`config.mk`:
```
export PLATFORM = ihp-sg13g2
export DESIGN_NAME = pipeline_stage_register
export DESIGN_NICKNAME = d
export VERILOG_FILES = /design/src/rtl/pipeline_stage_register.sv
export SDC_FILE = /design/constraint.sdc
export NUM_CORES = 1
export LEC_CHECK = 0
export CAP_MARGIN = 20
export CORE_MARGIN = 22
export CORE_UTILIZATION = 45
export CTS_CLUSTER_SIZE = 4
export DETAILED_ROUTE_END_ITERATION = 10
export DONT_BUFFER_PORTS = 1
export GPL_ROUTABILITY_DRIVEN = 0
export PLACE_DENSITY = 0.62
export SETUP_SLACK_MARGIN = 0.4
export SYNTH_ARGS = -nofsm -noshare
export SYNTH_HDL_FRONTEND = slang
export SYNTH_SLANG_ARGS = --single-unit
```
`constraint.sdc`:
```
create_clock -name clk -period 1.5 [get_ports clk]
set_clock_uncertainty 0.15 [all_clocks]
set_input_delay 0.15 -clock clk [delete_from_list [all_inputs] [get_ports clk]]
set_output_delay 0.15 -clock clk [all_outputs]
set_load 0.03 [all_outputs]
```
`src/rtl/pipeline_stage_register.sv`:
```
// Generic pipeline stage register: valid/ready handshake with a 2-entry skid buffer,
// synchronous flush, and control bundle forced to a bubble value while empty.
module pipeline_stage_register #(
   parameter int unsigned            DATA_WIDTH  = 128,
   parameter int unsigned            CTRL_WIDTH  = 16,
   parameter logic [CTRL_WIDTH-1:0]  CTRL_BUBBLE = {CTRL_WIDTH{1'b0}}
) (
   input  logic                  clk,
   input  logic                  reset_n,
   input  logic                  flush,
   input  logic                  in_valid,
   output logic                  in_ready,
   input  logic [DATA_WIDTH-1:0] in_data,
   input  logic [CTRL_WIDTH-1:0] in_ctrl,
   output logic                  out_valid,
   input  logic                  out_ready,
   output logic [DATA_WIDTH-1:0] out_data,
   output logic [CTRL_WIDTH-1:0] out_ctrl,
   output logic [1:0]            occupancy
);

   typedef enum logic [1:0] {
      EMPTY = 2'd0,
      ONE   = 2'd1,
      FULL  = 2'd2
   } state_t;

   state_t                state;
   state_t                next_state;
   logic                  accept;
   logic                  consume;
   logic                  load_main;
   logic                  load_skid;
   logic                  main_from_skid;
   logic [DATA_WIDTH-1:0] main_data;
   logic [CTRL_WIDTH-1:0] main_ctrl;
   logic [DATA_WIDTH-1:0] skid_data;
   logic [CTRL_WIDTH-1:0] skid_ctrl;

   assign accept  = in_valid && in_ready;
   assign consume = out_valid && out_ready;

   // State register plus status flags decoded from the next state so they are flops.
   always_ff @(posedge clk) begin
      if (!reset_n) begin
         state     <= EMPTY;
         in_ready  <= 1'b1;
         out_valid <= 1'b0;
         occupancy <= 2'd0;
      end else begin
         state     <= next_state;
         in_ready  <= (next_state != FULL);
         out_valid <= (next_state != EMPTY);
         occupancy <= next_state;
      end
   end

   // Next-state and entry-load decode; flush overrides every handshake outcome.
   always_comb begin
      next_state     = state;
      load_main      = 1'b0;
      load_skid      = 1'b0;
      main_from_skid = 1'b0;
      unique case (state)
         EMPTY: begin
            if (accept) begin
               load_main  = 1'b1;
               next_state = ONE;
            end
         end
         ONE: begin
            if (accept && consume) begin
               load_main = 1'b1;
            end else if (accept) begin
               load_skid  = 1'b1;
               next_state = FULL;
            end else if (consume) begin
               next_state = EMPTY;
            end
         end
         FULL: begin
            if (consume) begin
               main_from_skid = 1'b1;
               next_state     = ONE;
            end
         end
         default: next_state = EMPTY;
      endcase
      if (flush) begin
         next_state     = EMPTY;
         load_main      = 1'b0;
         load_skid      = 1'b0;
         main_from_skid = 1'b0;
      end
   end

   // Entry storage; flush leaves contents in place since out_valid masks them.
   always_ff @(posedge clk) begin
      if (!reset_n) begin
         main_data <= '0;
         main_ctrl <= '0;
         skid_data <= '0;
         skid_ctrl <= '0;
      end else begin
         if (load_main) begin
            main_data <= in_data;
            main_ctrl <= in_ctrl;
         end else if (main_from_skid) begin
            main_data <= skid_data;
            main_ctrl <= skid_ctrl;
         end
         if (load_skid) begin
            skid_data <= in_data;
            skid_ctrl <= in_ctrl;
         end
      end
   end

   assign out_data = main_data;
   assign out_ctrl = out_valid ? main_ctrl : CTRL_BUBBLE;

endmodule

```
Word level (Yosys, flattened, before mapping) --
Cells that the tools add are included.
Storage, ports and cells: memories 0, memory bits (writable) 0, register bits after elaboration 292, output and inout port bits 148, ROM bits 0, latch bits 0, logic and storage cells 38
Cells by class: reduce and logical (&&, ||, !) cells 6, muxes and demuxes 22, bitwise gates (word level) 0, multipliers 0, magnitude comparators 0, div/mod/pow operators 0, $add $sub $neg 0, equality and inequality tests 3, shifts and indexed selects 0
Operator list (number):
- 128-bit 2-to-1 mux | 2
- 16-bit 2-to-1 mux | 3
- 2-bit 2-to-1 mux | 6
- 1-bit 2-to-1 mux | 9
- 2-bit one-hot mux with 3 select lines | 1
- 2-bit nonzero test | 2
- 1-bit logical AND | 3
- 2-bit by 1-bit equality test with 1-bit output (second input constant) | 1
- 2-bit equality test (second input constant) | 1
- 2-bit logical NOT | 1
- 2-bit inequality test (second input constant) | 1
- 1-bit one-hot mux with 2 select lines | 1

Logic depth before layout (Yosys ltp) --
Gate-level depths: netlist (run 1).
word-level depth 7, mapped depth 9

Worst setup path after synthesis (run 1) --
OpenSTA, ideal clock, no wires.
path kind register to register, start reg out_valid, end reg main_ctrl[13], arrival time 1.080 ns, path slack 0.132 ns, buffers on the path 5, clock period less this slack 1.368 ns, setup time 0.138 ns, stages on the path, launching flop included 10, data required time 1.212 ns, cell sequence dfrbpq_1 -> buf_8 -> nand2_2 -> buf_8 -> nor3_2 -> buf_8 -> buf_16 -> buf_16 -> a22oi_1 -> a221oi_1
On the way: word-level cells in the longest chain between the ends 6, elaborated cells between the ends (all ways) 10, classes of those cells mux: 7; reduce/logical: 3
Ends and longest elaborated chain:
- from (decl) | line 15 | output logic out_valid,
- from (signal assigned) | line 53 | out_valid <= (next_state != EMPTY);
- 1-bit logical AND (*) | line 41 | assign consume = out_valid && out_ready;
- 1-bit logical AND | line 72 | if (accept && consume) begin
- 1-bit 2-to-1 mux | line 72
- 1-bit one-hot mux with 2 select lines | line 64 | unique case (state)
- 1-bit 2-to-1 mux | line 89 | if (flush) begin
- 16-bit 2-to-1 mux / 2-bit nonzero test (equally long branches)
- to (signal assigned) | line 107 | main_ctrl <= in_ctrl;
- to (signal assigned) | line 110 | main_ctrl <= skid_ctrl;
- to (decl) | line 36 | logic [CTRL_WIDTH-1:0] main_ctrl;
Every way passes the cells marked *; elsewhere a longest branch is shown, timed or not. A chain may end at the register's enable or synchronous reset.

Worst setup path in the final report (run 1) --
start reg state[1], end reg main_data[6], in the netlist out_data[6]
On the way: word-level cells in the longest chain between the ends 4, elaborated cells between the ends (all ways) 9, classes of those cells eq/ne: 2; mux: 5; reduce/logical: 2
Ends and longest elaborated chain:
- from (decl) | line 28 | state_t state;
- from (signal assigned) | line 51 | state <= next_state;
- 2-bit by 1-bit equality test with 1-bit output (tied with other cells) | line 64
- 1-bit one-hot mux with 2 select lines / 1-bit 2-to-1 mux (equally long branches) | line 64
- 1-bit 2-to-1 mux | line 89
- 128-bit 2-to-1 mux / 2-bit nonzero test (equally long branches)
- to (signal assigned) | line 106 | main_data <= in_data;
- to (signal assigned) | line 109 | main_data <= skid_data;
- to (decl) | line 35 | logic [DATA_WIDTH-1:0] main_data;
Several ways; a longest one is shown, not always the timed one.

==> out/results.ini, run 1 <==
[run_status]
outcome=finished with violations
violations=hold timing, fanout limit, setup timing

[die]
tap_cells=0
core_area_um2=57610
dieHeight_um=286.1
die_area_um2=81870
die_x_um=286.1
start_util_pct=45.80
io_pins=297
rows=63

[grt]
grt_usage_pct=10.08
grt_start_max_net_pins=17
grt_pass1_vias=13196
grt_first_pass_wirelength_um=95960
grt-ovfl-total=0
antenna_found_initial=0

[cts]
clkSinkCount=292
cts-root-buf=buf_8
cts_buffers=90
htreeDepth=4
cts_buffer_depth=3
cts_tree=done
clkLatencyLatePin_ps=390
clk_pin_slew_ps=20

[final_layout]
final_common_cell=tiehi
fin_nets=2382
final_cells=2244
syn2layout_area_growth_pct=57.43
drive_gt1_share_pct=27.54
layout_common_cells=tiehi (292), dfrbpq_1 (288), buf_16 (187)
utilization_pct=72.10
num_antenna_cells=0

[sta]
setup_slack_ps=-7.035
setup_viol=1
rsz0062_at_grt=yes
fmaxAchievable_mhz=663.6
drv_slew=0
tightest_slew_ps=274.2
min_period_ps=1507
hold_viol=3
slew_headroom_pct=89.06
fin_hold_ws_ps=-41.87
timing.final.crit_share_pct=100.5
fanout_violations=1

[power_and_ir_drop]
p_per_area_nw_per_um2=618.0
total_power_uw=25670
ir_drop_uv=12140
power_leakage_uw=1.497

[synthesis]
ys_warn_count=1
ys_types=26
synth_seq_cells=292
synth.cell_area_um2=26380
seq_area_frac_synth_pct=54.23
syn_inst=1499
ys.flop_type=dfrbpq_1
synth.avg_cell_area_um2=17.60

[drt]
first_pass_iters=5
vias=13287
drc=0
drt_wl_total_um=67730
avgRoutedWirePerCell_um=30.18
first_iter_violations=841
via_per_inst=5.921
final_antenna_net_count=0

[worst_setup_path]
endpoint_kind=register
crit_fanout=8
crit_chain=nand3b_1 > buf_2 > buf_8 > nor2_2 > buf_8 > buf_8 > buf_16 > buf_8 > a22oi_1 > a221oi_1
cp_slowest_cell=a221oi_1
rrSetupSlack_ps=-7
rr_endpoint=out_data[6]
r2r-start=state[1]
critPathKind=register to register
cpMostUsedCell=buf_8
critical-path-top-delay-family=buffers and inverters
worstPathArrival_ps=1580
slowest_delay_ps=210
reg2regPathDepth=10
crit_buf_inv=6
start_kind=register
required_ps=1580

[place]
io_buffer_count=0
hpwl_um=46620
place_inst=1914

[min_path]
hold_path_end=out_data[76]
worstHoldStart=flush
hold_depth=4
hold_class=input port to register

[flow_run]
cap_viol_max_count=0

==> tightest hold or removal path, cell delays in order <==
cell,delay [ps]
nor3_2,30
buf_8,90
a22oi_1,100
a221oi_1,80
==> worst max-delay path by stage <==
stage | from | endpoint | depth (start not counted)
3_5_place_dp | state[1] | skid_data[114] | 9
4_1_cts | state[1] | out_data[74] | 9
6_report | state[1] | out_data[6] | 10
5_1_grt | state[1] | out_data[6] | 10
3_3_place_gp | state[1] | skid_data[84] | 8
2_1_floorplan | out_valid | out_data[10] | 9
==> kinds of logic (layout without fill, tap and decap cells) <==
logic type | count (synthesis) | count (layout) | synth area share, %
AO/OA/AOI/OAI | 434 | 434 | 18.85
buffers and inverters | 298 | 752 | 12.39
flip-flops | 292 | 292 | 54.23
other | 1 | 292 | 0.02751
AND/OR/NAND/NOR | 474 | 474 | 14.51
==> metal layers <==
metal   track usage [%]  wire, um  up-vias
Metal1                -         -     6660
Metal2            26.33     37630     6234
Metal3            15.13     27600      391
Metal4           0.1063      2492        2
Metal5                0         7        -
==> synth_stat cells (12+ instances only) <==
cell type / instances / area [um2]
inv_1: 147 / 800.2
buf_2: 44 / 399.2
a221oi_1: 144 / 2090
nand2b_1: 147 / 1334
a22oi_1: 141 / 1530
a21oi_1: 147 / 1334
buf_4: 16 / 232.2
and2_1: 18 / 163.3
buf_8: 44 / 1038
dfrbpq_1: 292 / 14300
nand2_1: 285 / 2068
buf_16: 12 / 544.3
buf_1: 35 / 254.0
==> final cells by class <==
type	instances	area, um2
inverters	147	800.2
fillers	2281	16080
clock buffers	103	4422
multi-input cells	908	9981
repair buffers	502	9901
tie cells	292	2119
flip-flops and latches	292	14310
==> power breakdown <==
group | internal, uW | switching [uW]
combinational | 869 | 760
clock | 9340 | 3360
sequential | 11000 | 375
total | 21200 | 4500
==> per-stage QoR <==
stage          TNS [ps]  area [um2]  worst slack, ps
2_1_floorplan         0       29620            227.4
3_3_place_gp          0       29380            86.45
3_5_place_dp     -850.6       29400           -94.30
4_1_cts               0       38840            48.46
5_1_grt          -570.4       41540           -66.39
6_report         -7.035       41540           -7.035
==> timing repair <==
action | 4_1_cts | 5_1_grt
hold buffers | 148 | 2
pin swaps | 75 | 115
endpoints found under the hold margin | 292 | 8
endpoints found under the setup margin | 309 | 312
resized for setup | 240 | 256
setup buffers | 44 | 33
==> flip-flops by register name, indices dropped and copies added, names as in the netlist <==
signal     cells
skid_data    128
state          2
in_ready       1
skid_ctrl     16
out_data     128
out_valid      1
main_ctrl     16
Note: power is estimated with default switching activity, not from simulation.
==> inputs of run 2 (changes only) <==
--- a/config.mk
+++ b/config.mk
@@ -12,7 +12,7 @@
 export DETAILED_ROUTE_END_ITERATION = 10
 export DONT_BUFFER_PORTS = 1
 export GPL_ROUTABILITY_DRIVEN = 0
-export PLACE_DENSITY = 0.62
+export PLACE_DENSITY = 0.69
 export SETUP_SLACK_MARGIN = 0.4
 export SYNTH_ARGS = -nofsm -noshare
 export SYNTH_HDL_FRONTEND = slang
==> run 2 against run 1 <==
Core utilization rose by 0.87 points. Setup slack improved by 59 ps. The flow finishes with violations (hold timing, fanout limit). Clock power is essentially flat. Via count up 5.8%. Non-clock buffer count is 19 higher. Total power increased by 0.52%. Combinational power barely moved. Die area stayed put. Largest cell class unchanged. Sequential share of layout area shrank 0.41 points. Critical endpoint is now out_data[67]. Maximum frequency is 4.1% higher. First-iteration DRC count grew 39%.
==> out/results.ini, run 2 (synthesis gave the netlist of run 1 again) <==
[worst_setup_path]
rrSetupSlack_ps=50  ; +60 ps
start_kind=register
crit_fanout=6  ; -2
rr_endpoint=out_data[67]
critPathKind=register to register
endpoint_kind=register
required_ps=1570  ; about the same
reg2regPathDepth=8  ; -2
worstPathArrival_ps=1520  ; -60 ps
r2r-start=state[0]

[grt]
antenna_found_initial=0  ; unchanged
grt_first_pass_wirelength_um=101700  ; +6.0%
grt-ovfl-total=0  ; unchanged
grt_util_metal2_pct=28.13  ; +1.8 points
top_usage_layer=Metal2
grt_pass1_vias=13604  ; +3.1%
grt_usage_pct=10.75  ; +0.67 points
metal3_usage_pct=15.61  ; +0.48 points
grt_start_max_net_pins=17  ; unchanged
metal4_usage_pct=0.7068  ; +0.60 points

[cts]
htreeDepth=4  ; unchanged
clkLatencyLatePin_ps=390  ; about the same
cts_buffer_depth=3  ; unchanged
cts_buffers=90  ; unchanged
cts-root-buf=buf_8
clk_pin_slew_ps=20  ; about the same
clkSinkCount=292  ; unchanged
cts_tree=done

[power_and_ir_drop]
power_leakage_uw=1.504  ; +0.47%
p_per_area_nw_per_um2=613.9  ; -0.67%
ir_drop_uv=24940  ; +110%
total_power_uw=25800  ; +0.52%

[sta]
fanout_violations=1  ; unchanged
drv_slew=0  ; unchanged
tightest_slew_ps=269.5  ; -4.670 ps
timing.final.crit_share_pct=96.51  ; -4.0 points
setup_tns_ps=0  ; +7.035 ps
fin_hold_ws_ps=-255.1  ; -213.2 ps
rsz0062_at_grt=yes
fmaxAchievable_mhz=690.8  ; +4.1%
slew_headroom_pct=89.25  ; +0.19 points
hold_viol=8  ; +5
min_period_ps=1448  ; -59.45 ps
setup_viol=0  ; -1

[final_layout]
syn2layout_area_growth_pct=59.32
layout_common_cells=tiehi (292), dfrbpq_1 (288), buf_16 (191)
fin_nets=2401  ; +0.80%
drive_gt1_share_pct=26.94  ; -0.60 points
num_antenna_cells=0  ; unchanged
final_common_cell=tiehi

[drt]
avgRoutedWirePerCell_um=32.66  ; +8.2%
vias=14064  ; +5.8%
via_per_inst=6.201  ; +4.7%
first_pass_iters=7  ; +2
drt_wl_total_um=74080  ; +9.4%
final_antenna_net_count=0  ; unchanged
drc=0  ; unchanged
first_iter_violations=1170  ; +39%

[min_path]
hold_depth=2  ; -2
hold_class=input port to register
worstHoldStart=flush
hold_path_end=out_valid

[place]
io_buffer_count=0  ; unchanged
hpwl_um=46760  ; +0.29%

[die]
die_x_um=286.1  ; unchanged
die_area_um2=81870  ; unchanged
start_util_pct=45.80  ; unchanged
core_area_um2=57610  ; unchanged
io_pins=297  ; unchanged
dieHeight_um=286.1  ; unchanged
tap_cells=0  ; unchanged
rows=63  ; unchanged

[flow_run]
cap_viol_max_count=0  ; unchanged

[run_status]
outcome=finished with violations
violations=hold timing, fanout limit

run 2: cell types whose count changed in the layout (fill, tap and decap cells not counted), moves of 7 or more:
cell     before  now
buf_1       118  126
a21oi_1      43   58
buf_4        21   11
and2_1        2    9
buf_8        73   98
and2_2       16    9
a21oi_2     104   89
run 2: metrics by stage:
stage	instances	utilization (%)	setup WS, ps	area (um2)	hold slack, ps
after floorplan	1790	-	227.4	29620	85.52
after global placement	1927	50.70	13.47	29210	102.4
after detailed placement	1930	50.74	-164.2	29230	104.9
after CTS	2218	67.41	113.5	38830	-325.1
after global routing	2268	72.96	-24.94	42030	-275.0
final	2268	72.96	52.42	42030	-255.1
run 2: worst max-delay path by stage:
stage | from | cells after the start | slack (ps) | end
2_1_floorplan | out_valid | 9 | 230 | out_data[10]
3_5_place_dp | state[1] | 8 | -160 | skid_data[78]
4_1_cts | state[0] | 8 | 110 | out_data[90]
5_1_grt | state[1] | 9 | -20 | out_data[76]
3_3_place_gp | state[1] | 6 | 10 | out_data[19]
6_report | state[0] | 8 | 50 | out_data[67]
run 2: repair_timing:
action / 4_1_cts / 5_1_grt
pin swaps: 115 / 149
endpoints found under the hold margin: 292 / 12
resized for setup: 285 / 301
setup buffers: 35 / 47
endpoints found under the setup margin: 309 / 312
hold buffers: 145 / 3
run 2: power breakdown:
group	total, uW	switching, uW	internal [uW]
logic	1660	796	860
clock network	12800	3420	9380
registers	11300	385	11000
run 2: metal layers:
| metal | routed length [um] | share of wire, % |
|---|---|---|
| Metal2 | 40030 | 54 |
| Metal4 | 4961 | 6.7 |
| Metal3 | 29080 | 39 |
| Metal5 | 21 | 0.028 |
run 2: area by class of cell:
type,instances,area (um2)
Fill cell,2140,15580
Sequential cell,292,14310
Timing Repair Buffer,521,10510
Multi-Input combinational cell,908,9836
Clock buffer,108,4458
Tie cell,292,2119
Inverter,147,802.0
run 2: critical path: stages (launching register included):
cell      delay [ps]
dfrbpq_2         180
nand2b_2         130
nor3_2           140
buf_2            130
buf_16            90
buf_16            70
buf_8             70
a22oi_1           90
a221oi_1         220
==> inputs of run 3 (changes only) <==
--- a/config.mk
+++ b/config.mk
@@ -13,7 +13,6 @@
 export DONT_BUFFER_PORTS = 1
 export GPL_ROUTABILITY_DRIVEN = 0
 export PLACE_DENSITY = 0.69
-export SETUP_SLACK_MARGIN = 0.4
 export SYNTH_ARGS = -nofsm -noshare
 export SYNTH_HDL_FRONTEND = slang
 export SYNTH_SLANG_ARGS = --single-unit
==> run 3 against run 2 <==
Maximum frequency decreased by 0.84%. Sequential cell count did not move. Critical path depth shrank 1. The run ends with fanout limit unresolved. First-iteration DRC count fell by 27%. Critical endpoint is now out_data[18]. Highest routed layer unchanged. Cell count shrank 3.8%. Non-clock buffer count down 75. Largest cell class unchanged.
==> out/results.ini, run 3 (synthesis gave the netlist of run 1 again) <==
[place]
io_buffer_count=0  ; unchanged
hpwl_um=46300  ; -0.98%

[min_path]
hold_class=input port to register
hold_depth=6  ; +4
worstHoldStart=flush

[drt]
first_pass_iters=7  ; unchanged
via_per_inst=6.014  ; -3.0%
drc=0  ; unchanged
final_antenna_net_count=0  ; unchanged
first_iter_violations=853  ; -27%
avgRoutedWirePerCell_um=29.25  ; -10%
vias=13123  ; -6.7%
drt_wl_total_um=63820  ; -14%

[power_and_ir_drop]
total_power_uw=25220  ; -2.2%
seqPwrFrac_pct=44.9  ; +0.9 points
switchingPower_uw=4355  ; -5.4%
power_leakage_uw=1.661  ; +10%
p_int_uw=20870  ; -1.6%
clkPwrFrac_pct=50.0  ; +0.4 points
power.share.switching_pct=17.27  ; -0.58 points
p_per_area_nw_per_um2=686.9  ; +12%
ir_drop_uv=12660  ; -49%
combPwrFrac_pct=5.1  ; -1.3 points

[run_status]
outcome=finished with violations
violations=fanout limit

[cts]
clkLatencyLatePin_ps=390  ; about the same
clkSinkCount=292  ; unchanged
cts-root-buf=buf_8
cts_tree=done
cts_buffers=90  ; unchanged
clk_pin_slew_ps=20  ; about the same
cts_buffer_depth=3  ; unchanged
htreeDepth=4  ; unchanged

[grt]
grt_first_pass_wirelength_um=95620  ; -6.0%
grt_pass1_vias=13197  ; -3.0%
antenna_found_initial=0  ; unchanged
grt-ovfl-total=0  ; unchanged
grt_start_max_net_pins=17  ; unchanged
grt_usage_pct=9.992  ; -0.76 points

[die]
dieHeight_um=286.1  ; unchanged
die_x_um=286.1  ; unchanged
rows=63  ; unchanged
start_util_pct=45.80  ; unchanged
die_area_um2=81870  ; unchanged
tap_cells=0  ; unchanged
io_pins=297  ; unchanged
core_area_um2=57610  ; unchanged

[final_layout]
final_common_cell=tiehi
fin_nets=2326  ; -3.1%
layout_common_cells=tiehi (292), dfrbpq_1 (290), nand2_1 (282)
syn2layout_area_growth_pct=39.17
num_antenna_cells=0  ; unchanged
utilization_pct=63.73  ; -9.2 points
drive_gt1_share_pct=12.83  ; -14 points

[worst_setup_path]
start_kind=register
r2r-start=state[0]
worstPathArrival_ps=1540  ; +20 ps
endpoint_kind=register
reg2regPathDepth=7  ; -1
critPathKind=register to register
crit_fanout=7  ; +1
crit_start=state[0]
required_ps=1580  ; about the same
rrSetupSlack_ps=40  ; about the same

[sta]
fmaxAchievable_mhz=685.0  ; -0.84%
fanout_violations=1  ; unchanged
rsz0062_at_grt=yes
setup_viol=0  ; unchanged
hold_viol=0  ; -8
slew_headroom_pct=89.90  ; +0.65 points
tightest_slew_ps=253.3  ; -16.19 ps
min_period_ps=1460  ; +12.21 ps
drv_slew=0  ; unchanged
timing.final.crit_share_pct=97.32  ; +0.81 points

[flow_run]
cap_viol_max_count=0  ; unchanged

[run 3: cell count changes in the layout (fill, tap and decap cells not counted), sizes merged]
cell         before  now
dlygate4sd3     148  154
buf             481  389
[run 3: routing by layer]
layer,up-vias,global-route usage (%),routed length (um)
Metal3,447,14.93,26950
Metal2,6142,25.89,34080
Metal1,6532,-,-
Metal4,2,0.3773,2777
Metal5,-,0,3
[run 3: worst paths after layout]
kind,endpoint
worst max-delay path,out_data[18]
worst min-delay path,skid_data[25]
worst max register to register,out_data[18]
worst min register to register,main_ctrl[3]
[run 3: metrics by stage]
step	instances	setup TNS, ps	area (um2)	worst slack, ps	hold slack (ps)
6_report	2182	0	36720	40.21	30.23
5_1_grt	2182	-590.8	36720	-49.54	18.26
4_1_cts	2178	-3.926	36150	-1.931	-307.9
3_5_place_dp	1923	-6804	29090	-214.5	99.88
3_3_place_gp	1919	0	29060	5.014	99.47
2_1_floorplan	1790	0	28500	131.9	85.53
[run 3: cell type report]
class                      count  area [um2]
fill                        2617       20890
sequential                   292       14310
multi-input combinational    908        8872
timing repair buffer         446        6238
clock buffer                  97        4378
tie                          292        2119
inverter                     147       802.0
[run 3: worst max-delay path, stage by stage, from the launching register on]
cell and delay, ps:
dfrbpq_2 190, nand2b_2 130, nor3_2 170, buf_8 140
buf_2 130, buf_1 130, a22oi_1 90, a221oi_1 160
[run 3: power by group through the flow]
stage	registers [uW]	clock network, uW	logic [uW]
floorplan	11300	0	647
global placement	11400	0	823
detailed placement	11400	0	845
CTS	11300	12700	1170
global route	11400	13000	1390
finish	11300	12600	1280
[run 3: timing repair]
| action | CTS | global route |
|---|---|---|
| resized for setup | 28 | 89 |
| endpoints found under the setup margin | 77 | 251 |
| pin swaps | 2 | 31 |
| endpoints found under the hold margin | 292 | 4 |
| setup buffers | 4 | 4 |
| hold buffers | 154 | 2 |
